===== src/rtl/muldiv_pkg.sv =====
// Shared types and constants for the iterative RV32M multiply/divide unit.
package muldiv_pkg;

   localparam int MULDIV_DWIDTH = 32;

   typedef enum logic [2:0] {
      MULDIV_OP_MUL    = 3'b000,
      MULDIV_OP_MULH   = 3'b001,
      MULDIV_OP_MULHSU = 3'b010,
      MULDIV_OP_MULHU  = 3'b011,
      MULDIV_OP_DIV    = 3'b100,
      MULDIV_OP_DIVU   = 3'b101,
      MULDIV_OP_REM    = 3'b110,
      MULDIV_OP_REMU   = 3'b111
   } muldiv_op_e;

   typedef enum logic [1:0] {
      IDLE = 2'd0,
      CALC = 2'd1,
      DONE = 2'd2
   } muldiv_state_e;

   localparam logic [MULDIV_DWIDTH-1:0] MULDIV_INT_MIN = {1'b1, {(MULDIV_DWIDTH-1){1'b0}}};
   localparam logic [MULDIV_DWIDTH-1:0] MULDIV_DIV0_Q  = '1;
   localparam logic [MULDIV_DWIDTH-1:0] MULDIV_OVF_Q   = MULDIV_INT_MIN;
   localparam logic [MULDIV_DWIDTH-1:0] MULDIV_OVF_R   = '0;

   function automatic logic is_div(input muldiv_op_e op);
      return op[2];
   endfunction

   function automatic logic is_rem(input muldiv_op_e op);
      return op[2] & op[1];
   endfunction

endpackage


===== src/rtl/muldiv_if.sv =====
// Request/response bundle between the execute stage and the multiply/divide unit.
interface muldiv_if
   import muldiv_pkg::*;
#(
   parameter int DWIDTH = MULDIV_DWIDTH
);
   logic              i_start;
   logic              i_kill;
   muldiv_op_e        i_funct3;
   logic [DWIDTH-1:0] i_op_a;
   logic [DWIDTH-1:0] i_op_b;
   logic              o_busy;
   logic              o_done;
   logic [DWIDTH-1:0] o_result;

   modport slave (
      input  i_start, i_kill, i_funct3, i_op_a, i_op_b,
      output o_busy, o_done, o_result
   );

   modport master (
      output i_start, i_kill, i_funct3, i_op_a, i_op_b,
      input  o_busy, o_done, o_result
   );
endinterface


===== src/rtl/muldiv_sign_adj.sv =====
// Two-lane conditional two's-complement: magnitude/sign extraction at capture,
// or forced negation of the final quotient/product and remainder at fix-up.
module muldiv_sign_adj #(
   parameter int WA = 32,
   parameter int WB = 32
) (
   input  logic [WA-1:0] i_a,
   input  logic [WB-1:0] i_b,
   input  logic          i_a_signed,
   input  logic          i_b_signed,
   input  logic          i_a_force,
   input  logic          i_b_force,
   output logic [WA-1:0] o_a,
   output logic [WB-1:0] o_b,
   output logic          o_a_neg,
   output logic          o_b_neg
);
   assign o_a_neg = i_a_force | (i_a_signed & i_a[WA-1]);
   assign o_b_neg = i_b_force | (i_b_signed & i_b[WB-1]);
   assign o_a     = o_a_neg ? (~i_a + WA'(1)) : i_a;
   assign o_b     = o_b_neg ? (~i_b + WB'(1)) : i_b;
endmodule


===== src/rtl/muldiv_unit.sv =====
// Iterative RV32M multiply/divide unit (shift-add multiply, restoring divide).
// Define MULDIV_FAST_MUL_EN for a single-cycle combinational multiply path.
module muldiv_unit
   import muldiv_pkg::*;
(
   input  logic     i_clk,
   input  logic     i_rst,
   muldiv_if.slave  io_bus
);
   localparam int W  = MULDIV_DWIDTH;
   localparam int CW = $clog2(W + 1);

   muldiv_state_e  r_state, w_state_next;
   muldiv_op_e     r_op;
   logic [CW-1:0]  r_count;
   logic [W-1:0]   r_opnd, r_result;
   logic [2*W-1:0] r_acc;
   logic           r_neg;

   muldiv_op_e     w_op_in, w_fix_op;
   logic           w_a_signed, w_b_signed, w_a_neg, w_b_neg, w_neg_in, w_fix_neg;
   logic [W-1:0]   w_a_mag, w_b_mag, w_special_res, w_fix_b, w_fix_result;
   logic           w_div_zero, w_div_ovf, w_special, w_fast_mul;
   logic           w_capture, w_step, w_load_res, w_load_special;
   logic [W:0]     w_mul_sum, w_rem_shift, w_diff;
   logic [2*W-1:0] w_mul_next, w_div_next, w_acc_next, w_fix_a, w_fix_a_out;
   logic           w_fix_a_neg, w_fix_b_neg, w_unused_fix;

   assign w_op_in    = io_bus.i_funct3;
   assign w_a_signed = w_op_in inside {MULDIV_OP_MULH, MULDIV_OP_MULHSU, MULDIV_OP_DIV, MULDIV_OP_REM};
   assign w_b_signed = w_op_in inside {MULDIV_OP_MULH, MULDIV_OP_DIV, MULDIV_OP_REM};

   muldiv_sign_adj #(.WA(W), .WB(W)) u_capture (
      .i_a(io_bus.i_op_a), .i_b(io_bus.i_op_b),
      .i_a_signed(w_a_signed), .i_b_signed(w_b_signed),
      .i_a_force(1'b0), .i_b_force(1'b0),
      .o_a(w_a_mag), .o_b(w_b_mag), .o_a_neg(w_a_neg), .o_b_neg(w_b_neg)
   );

   // Remainder takes the dividend's sign; everything else the product of signs.
   assign w_neg_in   = is_rem(w_op_in) ? w_a_neg : (w_a_neg ^ w_b_neg);

   assign w_div_zero = is_div(w_op_in) && (io_bus.i_op_b == '0);
   assign w_div_ovf  = (w_op_in inside {MULDIV_OP_DIV, MULDIV_OP_REM}) &&
                       (io_bus.i_op_a == MULDIV_INT_MIN) && (io_bus.i_op_b == '1);
   assign w_special  = w_div_zero | w_div_ovf;
   assign w_special_res = w_div_zero ? (is_rem(w_op_in) ? io_bus.i_op_a : MULDIV_DIV0_Q)
                                     : (is_rem(w_op_in) ? MULDIV_OVF_R  : MULDIV_OVF_Q);

`ifdef MULDIV_FAST_MUL_EN
   assign w_fast_mul = !is_div(w_op_in);
`else
   assign w_fast_mul = 1'b0;
`endif

   // Multiply: acc = {partial, multiplier}; divide: acc = {remainder, quotient}.
   assign w_mul_sum   = {1'b0, r_acc[2*W-1:W]} + (r_acc[0] ? {1'b0, r_opnd} : '0);
   assign w_mul_next  = {w_mul_sum, r_acc[W-1:1]};
   assign w_rem_shift = {r_acc[2*W-1:W], r_acc[W-1]};
   assign w_diff      = w_rem_shift - {1'b0, r_opnd};
   assign w_div_next  = w_diff[W] ? {w_rem_shift[W-1:0], r_acc[W-2:0], 1'b0}
                                  : {w_diff[W-1:0],      r_acc[W-2:0], 1'b1};
   assign w_acc_next  = is_div(r_op) ? w_div_next : w_mul_next;

   always_comb begin
      // NOTE: every always_comb output gets a default first so no latch is inferred.
      w_fix_a   = is_div(r_op) ? {{W{1'b0}}, w_acc_next[W-1:0]} : w_acc_next;
      w_fix_neg = r_neg;
      w_fix_op  = r_op;
`ifdef MULDIV_FAST_MUL_EN
      if (r_state == IDLE) begin
         w_fix_a   = {{W{1'b0}}, w_a_mag} * {{W{1'b0}}, w_b_mag};
         w_fix_neg = w_neg_in;
         w_fix_op  = w_op_in;
      end
`endif
   end

   muldiv_sign_adj #(.WA(2*W), .WB(W)) u_fixup (
      .i_a(w_fix_a), .i_b(w_acc_next[2*W-1:W]),
      .i_a_signed(1'b0), .i_b_signed(1'b0),
      .i_a_force(w_fix_neg), .i_b_force(w_fix_neg),
      .o_a(w_fix_a_out), .o_b(w_fix_b), .o_a_neg(w_fix_a_neg), .o_b_neg(w_fix_b_neg)
   );
   assign w_unused_fix = w_fix_a_neg ^ w_fix_b_neg;

   always_comb begin
      case (w_fix_op)
         MULDIV_OP_MULH, MULDIV_OP_MULHSU, MULDIV_OP_MULHU: w_fix_result = w_fix_a_out[2*W-1:W];
         MULDIV_OP_REM, MULDIV_OP_REMU:                     w_fix_result = w_fix_b;
         default:                                           w_fix_result = w_fix_a_out[W-1:0];
      endcase
   end

   always_ff @(posedge i_clk or posedge i_rst) begin
      if (i_rst) r_state <= IDLE;
      else       r_state <= w_state_next;
   end

   always_comb begin
      w_state_next   = r_state;
      w_capture      = 1'b0;
      w_step         = 1'b0;
      w_load_res     = 1'b0;
      w_load_special = 1'b0;
      case (r_state)
         IDLE: if (io_bus.i_start && !io_bus.i_kill) begin
            w_capture = 1'b1;
            if (w_special) begin
               w_state_next   = DONE;
               w_load_special = 1'b1;
            end else if (w_fast_mul) begin
               w_state_next = DONE;
               w_load_res   = 1'b1;
            end else begin
               w_state_next = CALC;
            end
         end
         CALC: if (io_bus.i_kill) begin
            w_state_next = IDLE;
         end else begin
            w_step = 1'b1;
            if (r_count == CW'(1)) begin
               w_state_next = DONE;
               w_load_res   = 1'b1;
            end
         end
         DONE:    w_state_next = IDLE;
         default: w_state_next = IDLE;
      endcase
   end

   // NOTE: datapath registers are reset too; their reset values are observable.
   always_ff @(posedge i_clk or posedge i_rst) begin
      if (i_rst) begin
         r_op     <= MULDIV_OP_MUL;
         r_count  <= '0;
         r_opnd   <= '0;
         r_acc    <= '0;
         r_neg    <= 1'b0;
         r_result <= '0;
      end else begin
         // NOTE: non-blocking assignments so every register samples pre-edge values.
         if (w_capture) begin
            r_op    <= w_op_in;
            r_neg   <= w_neg_in;
            r_count <= CW'(W);
            r_opnd  <= is_div(w_op_in) ? w_b_mag : w_a_mag;
            r_acc   <= {{W{1'b0}}, is_div(w_op_in) ? w_a_mag : w_b_mag};
         end else if (w_step) begin
            r_acc   <= w_acc_next;
            r_count <= r_count - CW'(1);
         end
         if (w_load_special)  r_result <= w_special_res;
         else if (w_load_res) r_result <= w_fix_result;
      end
   end

   assign io_bus.o_busy   = (r_state != IDLE);
   assign io_bus.o_done   = (r_state == DONE);
   assign io_bus.o_result = r_result;
endmodule


===== src/flat_wrapper.sv =====
// flat-port wrapper written by rule: the top's interface ports become plain ports
module muldiv_unit_flat import muldiv_pkg::*;
  (i_clk, i_rst, io_bus_i_start, io_bus_i_kill, io_bus_i_funct3, io_bus_i_op_a, io_bus_i_op_b, io_bus_o_busy, io_bus_o_done, io_bus_o_result);
  muldiv_if io_bus_i ();
  input  logic i_clk;
  input  logic i_rst;
  input wire logic [$bits(io_bus_i.i_start)-1:0] io_bus_i_start;
  input wire logic [$bits(io_bus_i.i_kill)-1:0] io_bus_i_kill;
  input wire logic [$bits(io_bus_i.i_funct3)-1:0] io_bus_i_funct3;
  input wire logic [$bits(io_bus_i.i_op_a)-1:0] io_bus_i_op_a;
  input wire logic [$bits(io_bus_i.i_op_b)-1:0] io_bus_i_op_b;
  output wire logic [$bits(io_bus_i.o_busy)-1:0] io_bus_o_busy;
  output wire logic [$bits(io_bus_i.o_done)-1:0] io_bus_o_done;
  output wire logic [$bits(io_bus_i.o_result)-1:0] io_bus_o_result;
  assign io_bus_i.i_start = io_bus_i_start;
  assign io_bus_i.i_kill = io_bus_i_kill;
  assign io_bus_i.i_funct3 = io_bus_i_funct3;
  assign io_bus_i.i_op_a = io_bus_i_op_a;
  assign io_bus_i.i_op_b = io_bus_i_op_b;
  assign io_bus_o_busy = io_bus_i.o_busy;
  assign io_bus_o_done = io_bus_i.o_done;
  assign io_bus_o_result = io_bus_i.o_result;
  muldiv_unit u_core (.i_clk(i_clk), .i_rst(i_rst), .io_bus(io_bus_i));
endmodule

===== config.mk =====
export PLATFORM = asap7
export DESIGN_NAME = muldiv_unit_flat
export DESIGN_NICKNAME = d
export VERILOG_FILES = /design/src/rtl/muldiv_pkg.sv /design/src/rtl/muldiv_if.sv /design/src/rtl/muldiv_sign_adj.sv /design/src/rtl/muldiv_unit.sv /design/src/flat_wrapper.sv
export SDC_FILE = /design/constraint.sdc
export NUM_CORES = 1
export LEC_CHECK = 0
export ABC_CLOCK_PERIOD_IN_PS = 860
export BUFFER_PORTS_ARGS = -buffer_cell BUFx4_ASAP7_75t_R
export CORE_ASPECT_RATIO = 0.6
export CORE_MARGIN = 2.5
export CORE_UTILIZATION = 45
export CORNER = TC
export DETAILED_ROUTE_END_ITERATION = 8
export PLACE_DENSITY_LB_ADDON = 0.25
export REMOVE_ABC_BUFFERS = 1
export SLEW_MARGIN = 20
export SYNTH_ARGS = -nofsm -noshare
export SYNTH_HDL_FRONTEND = slang
export SYNTH_SLANG_ARGS = --single-unit

===== constraint.sdc =====
# times in ps, capacitances in fF
create_clock -name i_clk -period 860 [get_ports i_clk]
set_clock_uncertainty 5 [all_clocks]
set_input_delay 129 -clock i_clk [delete_from_list [all_inputs] [get_ports i_clk]]
set_output_delay 129 -clock i_clk [all_outputs]
set_load 0.5 [all_outputs]

# Word level (Yosys, flattened, before mapping)
# Index checks and enable logic that the tools add are counted.
totals:
  out_inout_bits: 34
  word_cells: 91
  regBits: 140
classes:
  n_reduce_logical: 16
  n_addsub: 7
  muxes: 36
  bitwise: 9
  n_eq_ne: 16
op_table:
  columns: ["cell", "count"]
  rows:
  - ["64-bit 2-to-1 mux", 6]
  - ["32-bit 2-to-1 mux", 11]
  - ["32-bit by 1-bit adder with 32-bit output, second input constant", 3]
  - ["32-bit NOT", 3]
  - ["64-bit by 1-bit adder with 64-bit output, second input constant", 1]
  - ["32-bit equality test, second input constant", 2]
  - ["64-bit NOT", 1]
  - ["32-bit case mux with 2 select lines", 1]
  - ["32-bit by 33-bit adder with 33-bit output", 1]
  - ["33-bit by 32-bit subtractor with 33-bit output", 1]
  - ["32-bit logical NOT", 1]
  - ["3-bit equality test, second input constant", 4]
  - ["6-bit 2-to-1 mux", 2]
  - ["1-bit 2-to-1 mux", 11]
  - ["3-bit by 2-bit equality test with 1-bit output, second input constant", 3]
  - ["2-bit 2-to-1 mux", 4]
  - ["2-bit nonzero test", 4]
  - ["3-bit by 1-bit equality test with 1-bit output, second input constant", 2]
  - ["6-bit by 1-bit equality test with 1-bit output, second input constant", 1]
  - ["6-bit by 1-bit subtractor with 6-bit output, second input constant", 1]
  - ["1-bit logical AND", 4]
  - ["2-bit case mux with 2 select lines", 1]
  - ["4-bit nonzero test", 1]
  - ["1-bit AND", 3]
  - ["other kinds (12)", 12]

# Longest topological paths before layout
# Gate-level depths: netlist of the first run.
depth:
  ltp_word: 10
  mapped_depth: 23

# Modules after synthesis
# Synthesis of the first run repeated with hierarchy kept, for this count alone.
unflattened:
  cells_unflattened: 2571
  hier_area_um2: 308.338
modules_own_cells:
  columns: ["module", "n_inst", "seq_area_each_um2", "area_each_um2", "cells_per_inst"]
  rows:
  - ["muldiv_unit", 1, 53.071, 243.092, 2009]
  - ["muldiv_sign_adj at u_core.u_fixup", 1, 0.000, 41.451, 353]
  - ["muldiv_sign_adj at u_core.u_capture", 1, 0.000, 23.795, 209]

# Worst setup path before layout of the first run
# OpenSTA, ideal clock, no wires.
synth_path:
  path_type: "register -> register"
  start: "register u_core.r_acc[0]"
  end: "register u_core.r_result[28], in the netlist u_core.io_bus.o_result[28]"
  arrival_time_ps: 768.5
  setup_time_ps: 22.9
  path_slack_ps: 63.6
  path_stages_with_launch: 23
  cell_sequence: "DFFASRHQNx1 -> BUFx3 -> BUFx3 -> BUFx3 -> BUFx2 -> BUFx2 -> BUFx2 -> NOR2x1 -> FAx1 -> OR4x1 -> OA21x2 -> AOI211x1 -> OA21x2 -> AOI211x1 -> XNOR2x2 -> NAND2x1 -> AND5x1 -> AO31x2 -> AND3x1 -> XNOR2x2 -> AO221x1 -> OR3x1 -> AOI21x1"
synth_via:
  elab_chain_len: 10
  elab_cells_between_ends: 14
synth_rtl:
  columns: ["element", "line", "rtl"]
  rows:
  - ["start, declared", "muldiv_unit.sv:17", "logic [2*W-1:0] r_acc;"]
  - ["start signal, assigned", "muldiv_unit.sv:149", "r_acc <= {{W{1'b0}}, is_div(w_op_in) ? w_a_mag : w_b_mag};"]
  - ["start signal, assigned", "muldiv_unit.sv:151", "r_acc <= w_acc_next;"]
  - ["32-bit 2-to-1 mux", "muldiv_unit.sv:57", "assign w_mul_sum = {1'b0, r_acc[2*W-1:W]} + (r_acc[0] ? {1'b0, r_opnd} : '0);"]
  - ["32-bit by 33-bit adder with 33-bit output", "muldiv_unit.sv:57", null]
  - ["64-bit 2-to-1 mux *", "muldiv_unit.sv:63", "assign w_acc_next = is_div(r_op) ? w_div_next : w_mul_next;"]
  - ["64-bit 2-to-1 mux", "muldiv_unit.sv:67", "w_fix_a = is_div(r_op) ? {{W{1'b0}}, w_acc_next[W-1:0]} : w_acc_next;"]
  - ["64-bit NOT", "muldiv_sign_adj.sv:20", "assign o_a = o_a_neg ? (~i_a + WA'(1)) : i_a;"]
  - ["64-bit by 1-bit adder with 64-bit output", "muldiv_sign_adj.sv:20", null]
  - ["64-bit 2-to-1 mux", "muldiv_sign_adj.sv:20", null]
  - ["32-bit case mux with 2 select lines *", "muldiv_unit.sv:88", "case (w_fix_op)"]
  - ["32-bit 2-to-1 mux *", "muldiv_unit.sv:155", "else if (w_load_res) r_result <= w_fix_result;"]
  - ["32-bit 2-to-1 mux *", "muldiv_unit.sv:154", "if (w_load_special) r_result <= w_special_res;"]
  - ["end signal, assigned", "muldiv_unit.sv:154", null]
  - ["end signal, assigned", "muldiv_unit.sv:155", null]
  - ["end, declared", "muldiv_unit.sv:16", "logic [W-1:0] r_opnd, r_result;"]
# Every way passes the cells marked *; elsewhere a longest branch is shown, timed or not. The select of a mux whose other input is x is not followed.
# A chain may end at the register's enable or synchronous reset.

# Final worst setup path of the first run
layout_path:
  start: "register u_core.r_acc[0]"
  end: "register u_core.r_result[31], in the netlist u_core.io_bus.o_result[31]"
# Same word-level chain as after synthesis.

==> metrics.md, run 1 <==
| Metric | Value |
|---|---|
| Status | `finished with violations` |
| Failing checks | `capacitance limit` |
| M2 Routed Length | `4060 um` |
| Cell Area, Synth | `323 um2` |
| Rows | `76` |
| Switching part of the total | `49.9%` |
| Clock buffer depth | `2` |
| Root Driver | `BUFx8` |
| # fillers | `3,574` |
| CP startpoint kind | `register` |
| Post-CTS Setup Inserts | `0` |
| M3 WL | `4330 um` |
| Total grt overflow | `0` |
| Synth unique cells | `49` |
| Slew headroom | `29.1%` |
| R2R Setup Slk | `69 ps` |
| Port Buffers | `104` |
| Antenna-violating nets left | `0` |
| CORE AREA | `708 um2` |
| Gp weighted congestion | `0.682` |
| Syn Inst Count | `2,674` |
| Cell area power density | `8740 nW/um2` |
| Endpoints failing setup | `0` |
| Leading cell types in the layout, fill and taps excluded | `AO21x1, AND2x2, XNOR2x2` |
| H-tree levels | `4` |
| WP data required | `920 ps` |
| CTS tree | `built` |
| Clock Power Share | `8.6%` |
| Comb power frac | `77.3%` |
| Seq cells post-synth | `140` |
| DPL Wire Length | `8580 um` |
| Switching pwr | `0.00150 W` |
| Die Height | `25.8 um` |
| Tot GR Track Use | `12.0%` |
| P&R area growth vs syn | `6.56%` |
| Slew Limit Fails | `0` |
| Async SR Flop Fraction | `100%` |
| Main synth FF type | `DFFASRHQNx1` |
| DIE WIDTH | `39.6 um` |
| Crit Path Category | `reg2reg` |
| Nets | `2,858` |
| Initial drt markers | `719` |
| Vias in the first global route | `23,600` |
| Worst skew pair latency | `89 ps` |
| Leakage | `279 nW` |
| Vias | `29,200` |
| Pin count of the biggest net entering global routing | `114` |
| CTS Hold Bufs | `0` |
| Final Util | `48.6%` |
| Minimum clock period | `791 ps` |
| Clk slew on worst S/H paths | `19 ps` |
| First-pass GRT wire length | `15,100 um` |
| TritonRoute pass-1 iters | `4` |
| Final Hold Vio Count | `0` |
| Io pins | `105` |
| Wire per inst | `3.60 um` |
| Post-synthesis sequential area ratio | `16.4%` |
| Commonest non-fill, non-tap cell in the layout | `AO21x1` |
| Peak fanout along the critical path | `58` |
| Syn_area_per_cell | `0.121 um2` |
| Register share of total power | `14.0%` |
| Total power | `0.00301 W` |
| Max cap viols | `1` |
| M4 WL post-DR | `2150 um` |
| # DRC | `0` |
| Via-per-instance ratio | `9.78` |
| Starting Density | `45.6%` |
| Area of the die | `1020 um2` |
| Warnings, synthesis | `1` |
| Peak VDD IR | `3.22 mV` |
| RSZ-0062 raised after global routing | `false` |
| Worst slew pin tran | `227 ps` |
| Fin Hold WS | `54.1 ps` |
| Pre-CTS setup slack | `81.5 ps` |
| Clock sink count | `140` |
| Tightest Hold Check Type | `in2async` |
| F_max | `1260 MHz` |
| Post-cts resize count | `0` |
| ANT cells | `0` |
| Pint | `0.00151 W` |
| Final setup margin | `69.2 ps` |
| Cts bufs inserted | `17` |
| Routed Wire Length | `10,800 um` |
| Tcrit/Tclk final | `92.0%` |
| Crit. End Element | `register` |
| CP arrival | `851 ps` |
| Share of cells above drive strength 1 | `37.9%` |
==> final timing paths <==
check | cells after the start | from | to
worst max-delay path | 17 | u_core.r_acc[0]$_DFFE_PP0P_ | u_core.io_bus.o_result[31]$_DFFE_PP0P_
worst min-delay path | 2 | i_rst | u_core.r_opnd[22]$_DFFE_PP0P_
worst max register to register | 17 | u_core.r_acc[0]$_DFFE_PP0P_ | u_core.io_bus.o_result[31]$_DFFE_PP0P_
worst min register to register | 1 | u_core.r_acc[22]$_DFFE_PP0P_ | u_core.r_acc[22]$_DFFE_PP0P_
max in group asynchronous | 4 | i_rst | u_core.r_opnd[7]$_DFFE_PP0P_
min in group i_clk | 1 | u_core.r_acc[22]$_DFFE_PP0P_ | u_core.r_acc[22]$_DFFE_PP0P_
==> power by group through the flow <==
stage | Sequential [W] | Clock (W) | Combinational (W)
final | 0.000422 | 0.000260 | 0.00233
after global routing | 0.000428 | 0.000268 | 0.00238
after CTS | 0.000419 | 0.000260 | 0.00227
after detailed placement | 0.000423 | 0 | 0.00226
after global placement | 0.000420 | 0 | 0.00225
after floorplan | 0.000453 | 0 | 0.00187
==> kinds of logic after synthesis <==
| family | Yosys count | synth area share (%) |
|---|---|---|
| AO/OA/AOI/OAI | 911 | 34.1 |
| XOR/XNOR | 247 | 12.3 |
| adder cells (fa/ha/maj) | 18 | 0.776 |
| buffers and inverters | 338 | 6.51 |
| flip-flops | 140 | 16.4 |
| other | 1 | 0.0135 |
| AND/OR/NAND/NOR | 1019 | 29.9 |
==> through the flow <==
| stage | std cells | TNS, ps | area [um2] |
|---|---|---|---|
| 5_1_grt | 2989 | 0 | 344 |
| 3_5_place_dp | 2952 | 0 | 335 |
| 3_3_place_gp | 2950 | 0 | 334 |
| 2_1_floorplan | 2617 | -22175 | 314 |
| 4_1_cts | 2984 | 0 | 343 |
| 6_report | 2989 | 0 | 344 |
==> final cells by class <==
type                            instances  area, um2  area share, %
Clock inverter                         15       2.64          0.766
Sequential cell                       140       53.1           15.4
Clock buffer                           17       5.31           1.54
Inverter                              142       6.31           1.83
Tie cell                              140       6.12           1.78
Tap cell                              191       5.57           1.62
Timing Repair Buffer                  149       16.3           4.73
Multi-Input combinational cell       2195        249           72.3
==> critical path, cell delays in order, from the launching register on <==
cell	delay, ps
DFFASRHQNx1	79
BUFx6f	45
BUFx6f	50
BUFx3	57
NOR2x1	29
XNOR2x2	41
AO32x1	40
AND2x2	36
AND4x1	36
OAI21x1	12
OA211x2	47
NAND2x1	29
OA31x2	59
AND2x2	34
AND4x1	34
AO31x2	26
AO32x1	25
OR2x2	19
==> layer usage <==
layer	vias up	share of wire, %	track usage [%]
M6	0	0	0
M7	-	0	0
M4	218	20	6.41
M5	2	2.0	1.79
M2	16100	38	31.2
M1	9872	-	-
M3	3040	40	19.5
==> sequential cells by signal, indices dropped and copies added, names as in the netlist <==
name,flops
u_core.r_state,2
u_core.r_neg,1
u_core.r_count,6
u_core.r_op,3
u_core.r_opnd,32
u_core.io_bus.o_result,32
u_core.r_acc,64
==> Yosys cell counts, drive strengths merged (16+ instances only) <==
cell type  number  area [um2]
XNOR2         165        26.5
AOI211         26        4.55
AO22           57        7.48
OR4            51        5.21
AO32           42        4.90
AO21          255        22.3
OR2            75        6.56
AOI21          57        6.65
NOR2          103        9.13
AO221          38        5.54
OR3           106        9.29
NOR3           27        4.33
AO211          20        4.67
AND5           33        3.85
INV           142        6.23
OA21          132        13.5
AND3          107        9.36
OA211          89        10.4
OAI22          47        6.85
AO31           24        5.60
MAJ            16        2.10
AND2          234        20.6
BUF           196        14.8
DFFASRHQN     140        53.1
AND4           83        8.49
NAND2         163        14.3
OAI21          71        8.28
NAND3          25        4.01
XOR2           82        13.2
(Power assumes the default switching activity.)
==> run 2, diff against run 1 <==
- RECOVER_POWER: unset -> 25
==> metrics.md, run 2 (synthesized netlist as in run 1, its figures left out) <==
| Metric | Value |
|---|---|
| CTS Hold Bufs | `0 (unchanged)` |
| Pre-CTS setup slack | `81.5 ps (unchanged)` |
| Switching part of the total | `49.9% (about the same)` |
| Leading cell types in the layout, fill and taps excluded | `AO21x1, AND2x2, XNOR2x2` |
| Post-CTS Setup Inserts | `0 (unchanged)` |
| Pin count of the biggest net entering global routing | `114 (unchanged)` |
| Port Buffers | `104 (unchanged)` |
| Critical Path Stages | `17 (unchanged)` |
| CP arrival | `846 ps (-5 ps)` |
| Switching pwr | `0.00150 W (about the same)` |
| Post-cts resize count | `0 (unchanged)` |
| Endpoints failing setup | `0 (unchanged)` |
| Clock buffer depth | `2 (unchanged)` |
| DPL Wire Length | `8580 um (unchanged)` |
| Reg with most FFs | `u_core.r_acc` |
| WP data required | `920 ps (about the same)` |
| Hold path depth | `1` |
| Worst Path Buf+Inv | `3 (unchanged)` |
| Max FFs per register | `64 (unchanged)` |
| Die Height | `25.8 um (unchanged)` |
| Via-per-instance ratio | `9.79 (+0.15%)` |
| Antenna-violating nets left | `0 (unchanged)` |
| # DRC | `0 (unchanged)` |
| TritonRoute pass-1 iters | `6 (+2)` |
| Tot GR Track Use | `12.0% (unchanged)` |
| CP startpoint kind | `register` |
| Gp weighted congestion | `0.682 (unchanged)` |
| Slew Limit Fails | `0 (unchanged)` |
| Commonest non-fill, non-tap cell in the layout | `AO21x1` |
| First-pass GRT wire length | `15,100 um (unchanged)` |
| Cts bufs inserted | `17 (unchanged)` |
| Crit Path Category | `reg2reg` |
| Peak VDD IR | `3.22 mV (about the same)` |
| End of the worst register-to-register path | `u_core.io_bus.o_result[31]$_DFFE_PP0P_` |
| Rows | `76 (unchanged)` |
| Area of the die | `1020 um2 (unchanged)` |
| Tcrit/Tclk final | `91.4% (-0.57 points)` |
| Worst slew pin tran | `277 ps (+49.6 ps)` |
| Minimum clock period | `786 ps (-4.94 ps)` |
| Slew headroom | `13.6% (-15 points)` |
| Kind of cell adding the most delay to the critical path | `simple AND/OR/NAND/NOR gates` |
| Failing checks | `capacitance limit` |
| Leakage | `278 nW (-0.32%)` |
| Io pins | `105 (unchanged)` |
| Status | `finished with violations` |
| CP max stage cell | `DFFASRHQNx1` |
| Routed Wire Length | `10,800 um (about the same)` |
| CTS tree | `built` |
| Critical-path cell list | `BUFx6f, BUFx6f, BUFx3, NOR2x1, XNOR2x2, AO32x1, AND2x2, AND4x1, OAI21x1, OA211x2, NAND2x1, OA31x2, AND2x2, AND4x1, AO31x2, AO32x1, OR2x2` |
| Wire per inst | `3.60 um (about the same)` |
| Final setup margin | `74.1 ps (+4.94 ps)` |
| Share of cells above drive strength 1 | `37.9% (about the same)` |
| Pint | `0.00151 W (about the same)` |
| Worst skew pair latency | `88 ps (about the same)` |
| RSZ-0062 raised after global routing | `false` |
| Comb power frac | `77.3% (about the same)` |
| Crit. End Element | `register` |
| DIE WIDTH | `39.6 um (unchanged)` |
| CP peak stage delay | `79 ps (about the same)` |
| Tightest Hold Check Type | `reg2reg` |
| Total grt overflow | `0 (unchanged)` |
| ANT cells | `0 (unchanged)` |
| Peak fanout along the critical path | `58 (unchanged)` |
| CP startpoint | `u_core.r_acc[0]$_DFFE_PP0P_` |
| Final Hold Vio Count | `0 (unchanged)` |
| Root Driver | `BUFx8` |
| Worst setup endpoint | `u_core.io_bus.o_result[31]$_DFFE_PP0P_` |
| Nets | `2,858 (unchanged)` |
| Cell area power density | `8750 nW/um2 (about the same)` |
| Vias | `29,300 (+0.15%)` |
| Clock Power Share | `8.7% (about the same)` |
| Footprint of the multi-input gates | `249 um2 (unchanged)` |
| Cell depth of the worst flop-to-flop path | `17 (unchanged)` |
| R2R Path Start | `u_core.r_acc[0]$_DFFE_PP0P_` |
| Clock sink count | `140 (unchanged)` |
| Starting Density | `45.6% (unchanged)` |
| F_max | `1270 MHz (+0.63%)` |
| Clk slew on worst S/H paths | `20 ps (about the same)` |
| P&R area growth vs syn | `6.40%` |
| Total power | `0.00301 W (about the same)` |
| Max cap viols | `1 (unchanged)` |
| Register area | `53.1 um2 (unchanged)` |
| H-tree levels | `4 (unchanged)` |
| Vias in the first global route | `23,600 (unchanged)` |
| # fillers | `3,577 (+0.084%)` |
| Fin Hold WS | `57.0 ps (+2.95 ps)` |
| R2R Setup Slk | `74 ps (+5 ps)` |
| CORE AREA | `708 um2 (unchanged)` |
| Register share of total power | `14.1% (about the same)` |
| Initial drt markers | `685 (-4.7%)` |
## run 2: changes by cell type in the layout (fill, tap and decap cells not counted)
| cell | change |
|---|---|
| INVx1 | +1 |
| BUFx24 | -1 |
| BUFx6f | -1 |
| INVx4 | -1 |
| BUFx3 | -1 |
| BUFx2 | +3 |
## run 2: how the worst min path moves through the flow
stage                                           start                                endpoint  slack [ps]
3_3_place_gp             u_core.r_acc[21]$_DFFE_PP0P_            u_core.r_acc[21]$_DFFE_PP0P_          56
5_1_grt                  u_core.r_acc[22]$_DFFE_PP0P_            u_core.r_acc[22]$_DFFE_PP0P_          56
3_5_place_dp             u_core.r_acc[22]$_DFFE_PP0P_            u_core.r_acc[22]$_DFFE_PP0P_          56
4_1_cts                                         i_rst           u_core.r_count[0]$_DFFE_PP0P_          55
6_report                 u_core.r_acc[22]$_DFFE_PP0P_            u_core.r_acc[22]$_DFFE_PP0P_          57
2_1_floorplan  u_core.io_bus.o_result[15]$_DFFE_PP0P_  u_core.io_bus.o_result[15]$_DFFE_PP0P_          50
## run 2: power groups by stage
stage / Clock (W) / Sequential, W / Combinational (W)
2_1_floorplan: 0 / 0.000453 / 0.00187
3_3_place_gp: 0 / 0.000420 / 0.00225
3_5_place_dp: 0 / 0.000423 / 0.00226
4_1_cts: 0.000260 / 0.000419 / 0.00227
5_1_grt: 0.000268 / 0.000428 / 0.00238
6_report: 0.000261 / 0.000423 / 0.00232
## run 2: area by class of cell
cell class,count,area share [%]
clock buffers,17,1.54
clock inverters,15,0.768
inverters,142,1.82
multi-input cells,2195,72.4
flip-flops and latches,140,15.4
well taps,191,1.62
tie cells,140,1.78
repair buffers,149,4.61
## run 2: per-layer routing
| metal | up-vias | track usage (%) | share of wire, % | routed length (um) |
|---|---|---|---|---|
| M7 | - | 0 | 0 | 0 |
| M6 | 0 | 0 | 0.13 | 14 |
| M5 | 10 | 1.79 | 1.9 | 206 |
| M4 | 198 | 6.41 | 20 | 2150 |
| M3 | 3037 | 19.5 | 40 | 4340 |
| M2 | 16200 | 31.2 | 38 | 4040 |
| M1 | 9873 | - | - | - |
## run 2: per-stage QoR
step / instances / TNS, ps / utilization (%) / cell area [um2]
after floorplan: 2617 / -22175 / - / 314
after global placement: 2950 / 0 / 47.2 / 334
after detailed placement: 2952 / 0 / 47.3 / 335
after CTS: 2984 / 0 / 48.4 / 343
after global routing: 2989 / 0 / 48.6 / 344
final: 2989 / 0 / 48.6 / 344
==> run 3, diff against run 2 <==
- CORE_UTILIZATION: 45 -> 30
- CTS_BUF_LIST: unset -> BUFx8_ASAP7_75t_R
- CTS_CLUSTER_SIZE: unset -> 24
==> metrics.md, run 3 (synthesized netlist as in run 1, its figures left out) <==
| Metric | Value |
|---|---|
| Rows | `93 (+22%)` |
| Die Height | `30.4 um (+18%)` |
| Max cap viols | `1 (unchanged)` |
| CP startpoint kind | `register` |
| DPL Wire Length | `9500 um (+11%)` |
| Area of the die | `1440 um2 (+41%)` |
| DIE WIDTH | `47.4 um (+20%)` |
| # DRC | `0 (unchanged)` |
| Antenna-violating nets left | `0 (unchanged)` |
| Tightest Hold Check Type | `reg2reg` |
| Critical-path cell list | `BUFx10, NOR2x1, XNOR2x2, AO32x1, AND2x2, AO221x1, AO21x1, XNOR2x2, AO22x1, AND5x1, AND4x1, AND4x1, AO31x2, AO32x1, OR2x2` |
| Final Hold Vio Count | `0 (unchanged)` |
| Port Buffers | `104 (unchanged)` |
| Nets | `2,875 (+0.59%)` |
| Routed Wire Length | `11,900 um (+11%)` |
| Status | `finished with violations` |
| P&R area growth vs syn | `6.52%` |
| Pre-CTS setup slack | `67.8 ps (-13.7 ps)` |
| CP peak stage delay | `84 ps (+5 ps)` |
| Clock sink count | `140 (unchanged)` |
| Pin count of the biggest net entering global routing | `114 (unchanged)` |
| Cell area power density | `8620 nW/um2 (-1.5%)` |
| Leading cell types in the layout, fill and taps excluded | `AO21x1, AND2x2, XNOR2x2` |
| CP startpoint | `u_core.r_acc[0]$_DFFE_PP0P_` |
| TritonRoute pass-1 iters | `7 (+1)` |
| Hold path start | `u_core.r_acc[1]$_DFFE_PP0P_` |
| R2R Path Start | `u_core.r_acc[0]$_DFFE_PP0P_` |
| Total grt overflow | `0 (unchanged)` |
| Io pins | `105 (unchanged)` |
| Clock buffer depth | `2 (unchanged)` |
| Placed cell areas | `337 um2 (+0.78%)` |
| Starting Density | `30.4% (-15 points)` |
| Final Util | `32.4% (-16 points)` |
| CORE AREA | `1060 um2 (+50%)` |
| Post-CTS Setup Inserts | `0 (unchanged)` |
| Peak fanout along the critical path | `74 (+28%)` |
| Vias in the first global route | `23,300 (-1.5%)` |
| H-tree levels | `4 (unchanged)` |
| First-pass GRT wire length | `16,300 um (+8.0%)` |
| CTS Hold Bufs | `0 (unchanged)` |
| CTS tree | `built` |
| Slew Limit Fails | `143 (+143)` |
| Final setup margin | `56.3 ps (-17.8 ps)` |
| Reg with most FFs | `u_core.r_acc` |
| Kind of cell adding the most delay to the critical path | `simple AND/OR/NAND/NOR gates` |
| Cell depth of the worst flop-to-flop path | `15 (-2)` |
| Tcrit/Tclk final | `93.5% (+2.1 points)` |
| Root Driver | `BUFx8` |
| R2R Setup Slk | `56 ps (-18 ps)` |
| Crit Path Category | `reg2reg` |
| Share of cells above drive strength 1 | `38.3% (+0.38 points)` |
| F_max | `1240 MHz (-2.2%)` |
| Worst Path Buf+Inv | `1 (-2)` |
| Leakage | `275 nW (-1.1%)` |
| Crit. End Element | `register` |
| WP data required | `911 ps (-9 ps)` |
| Wire per inst | `3.91 um (+8.7%)` |
| RSZ-0062 raised after global routing | `false` |
| Failing checks | `capacitance limit, slew limit` |
| TNS Setup | `0 ps (unchanged)` |
| Worst slew pin tran | `695 ps (+418 ps)` |
| Initial drt markers | `828 (+21%)` |
| ANT cells | `0 (unchanged)` |
| Hold Path End | `u_core.r_acc[1]$_DFFE_PP0P_` |
| Post-cts resize count | `0 (unchanged)` |
| Commonest non-fill, non-tap cell in the layout | `AO21x1` |
| End of the worst register-to-register path | `u_core.io_bus.o_result[31]$_DFFE_PP0P_` |
| # fillers | `5,092 (+42%)` |
| Hold path depth | `1 (unchanged)` |
| Endpoints failing setup | `0 (unchanged)` |
| Max FFs per register | `64 (unchanged)` |
| Via-per-instance ratio | `9.59 (-2.1%)` |
| Cts bufs inserted | `17 (unchanged)` |
| Minimum clock period | `804 ps (+17.8 ps)` |
| Gp weighted congestion | `0.622 (-8.8%)` |
| Clk slew on worst S/H paths | `20 ps (about the same)` |
| Slew headroom | `-117% (-130 points)` |
| Vias | `29,200 (-0.17%)` |
| Worst skew pair latency | `77 ps (-12 ps)` |
| Tot GR Track Use | `9.40% (-2.6 points)` |
| CP arrival | `855 ps (+9 ps)` |
| Peak VDD IR | `4.19 mV (+30%)` |
| Post-route cell area | `344 um2 (+0.11%)` |
| CP max stage cell | `DFFASRHQNx1` |
-- run 3: area by class of cell --
cell class	count	area (um2)	share of cell area, %
multi-input cells	2195	249	72.3
inverters	142	6.27	1.82
clock buffers	17	2.97	0.864
repair buffers	166	16.9	4.91
tie cells	140	6.12	1.78
flip-flops and latches	140	53.1	15.4
clock inverters	15	3.06	0.890
well taps	233	6.79	1.97
-- run 3: stage by stage --
step                      total power (W)  instances  hold WS [ps]
after floorplan                   0.00233       2617          50.2
after global placement            0.00274       3012          57.6
after detailed placement          0.00273       3012          57.2
after CTS                         0.00291       3044          57.6
after global routing              0.00305       3048          59.4
final                             0.00297       3048          57.2
-- run 3: worst max path at each step --
stage | to | depth (start not counted)
after floorplan | u_core.io_bus.o_result[23]$_DFFE_PP0P_ | 11
after global placement | u_core.io_bus.o_result[29]$_DFFE_PP0P_ | 15
after detailed placement | u_core.io_bus.o_result[29]$_DFFE_PP0P_ | 15
after CTS | u_core.io_bus.o_result[31]$_DFFE_PP0P_ | 15
after global routing | u_core.io_bus.o_result[31]$_DFFE_PP0P_ | 15
final | u_core.io_bus.o_result[31]$_DFFE_PP0P_ | 15
-- run 3: per-layer routing --
| metal | share of wire (%) | vias to the layer above | wire length (um) | GRT usage [%] |
|---|---|---|---|---|
| M7 | 0 | - | 0 | 0 |
| M6 | 0.25 | 0 | 30 | 0.137 |
| M5 | 1.5 | 15 | 184 | 1.06 |
| M4 | 18 | 175 | 2150 | 5.81 |
| M3 | 36 | 2671 | 4250 | 13.4 |
| M2 | 44 | 16500 | 5300 | 26.3 |
| M1 | - | 9905 | - | - |
-- run 3: report_power, final --
group          internal (W)  total [W]  switching [W]  leakage [nW]
registers          0.000275   0.000401       0.000126          23.3
logic               0.00110    0.00238        0.00129           246
clock network     0.0000781   0.000181       0.000103          6.01
total               0.00145    0.00297        0.00152           275
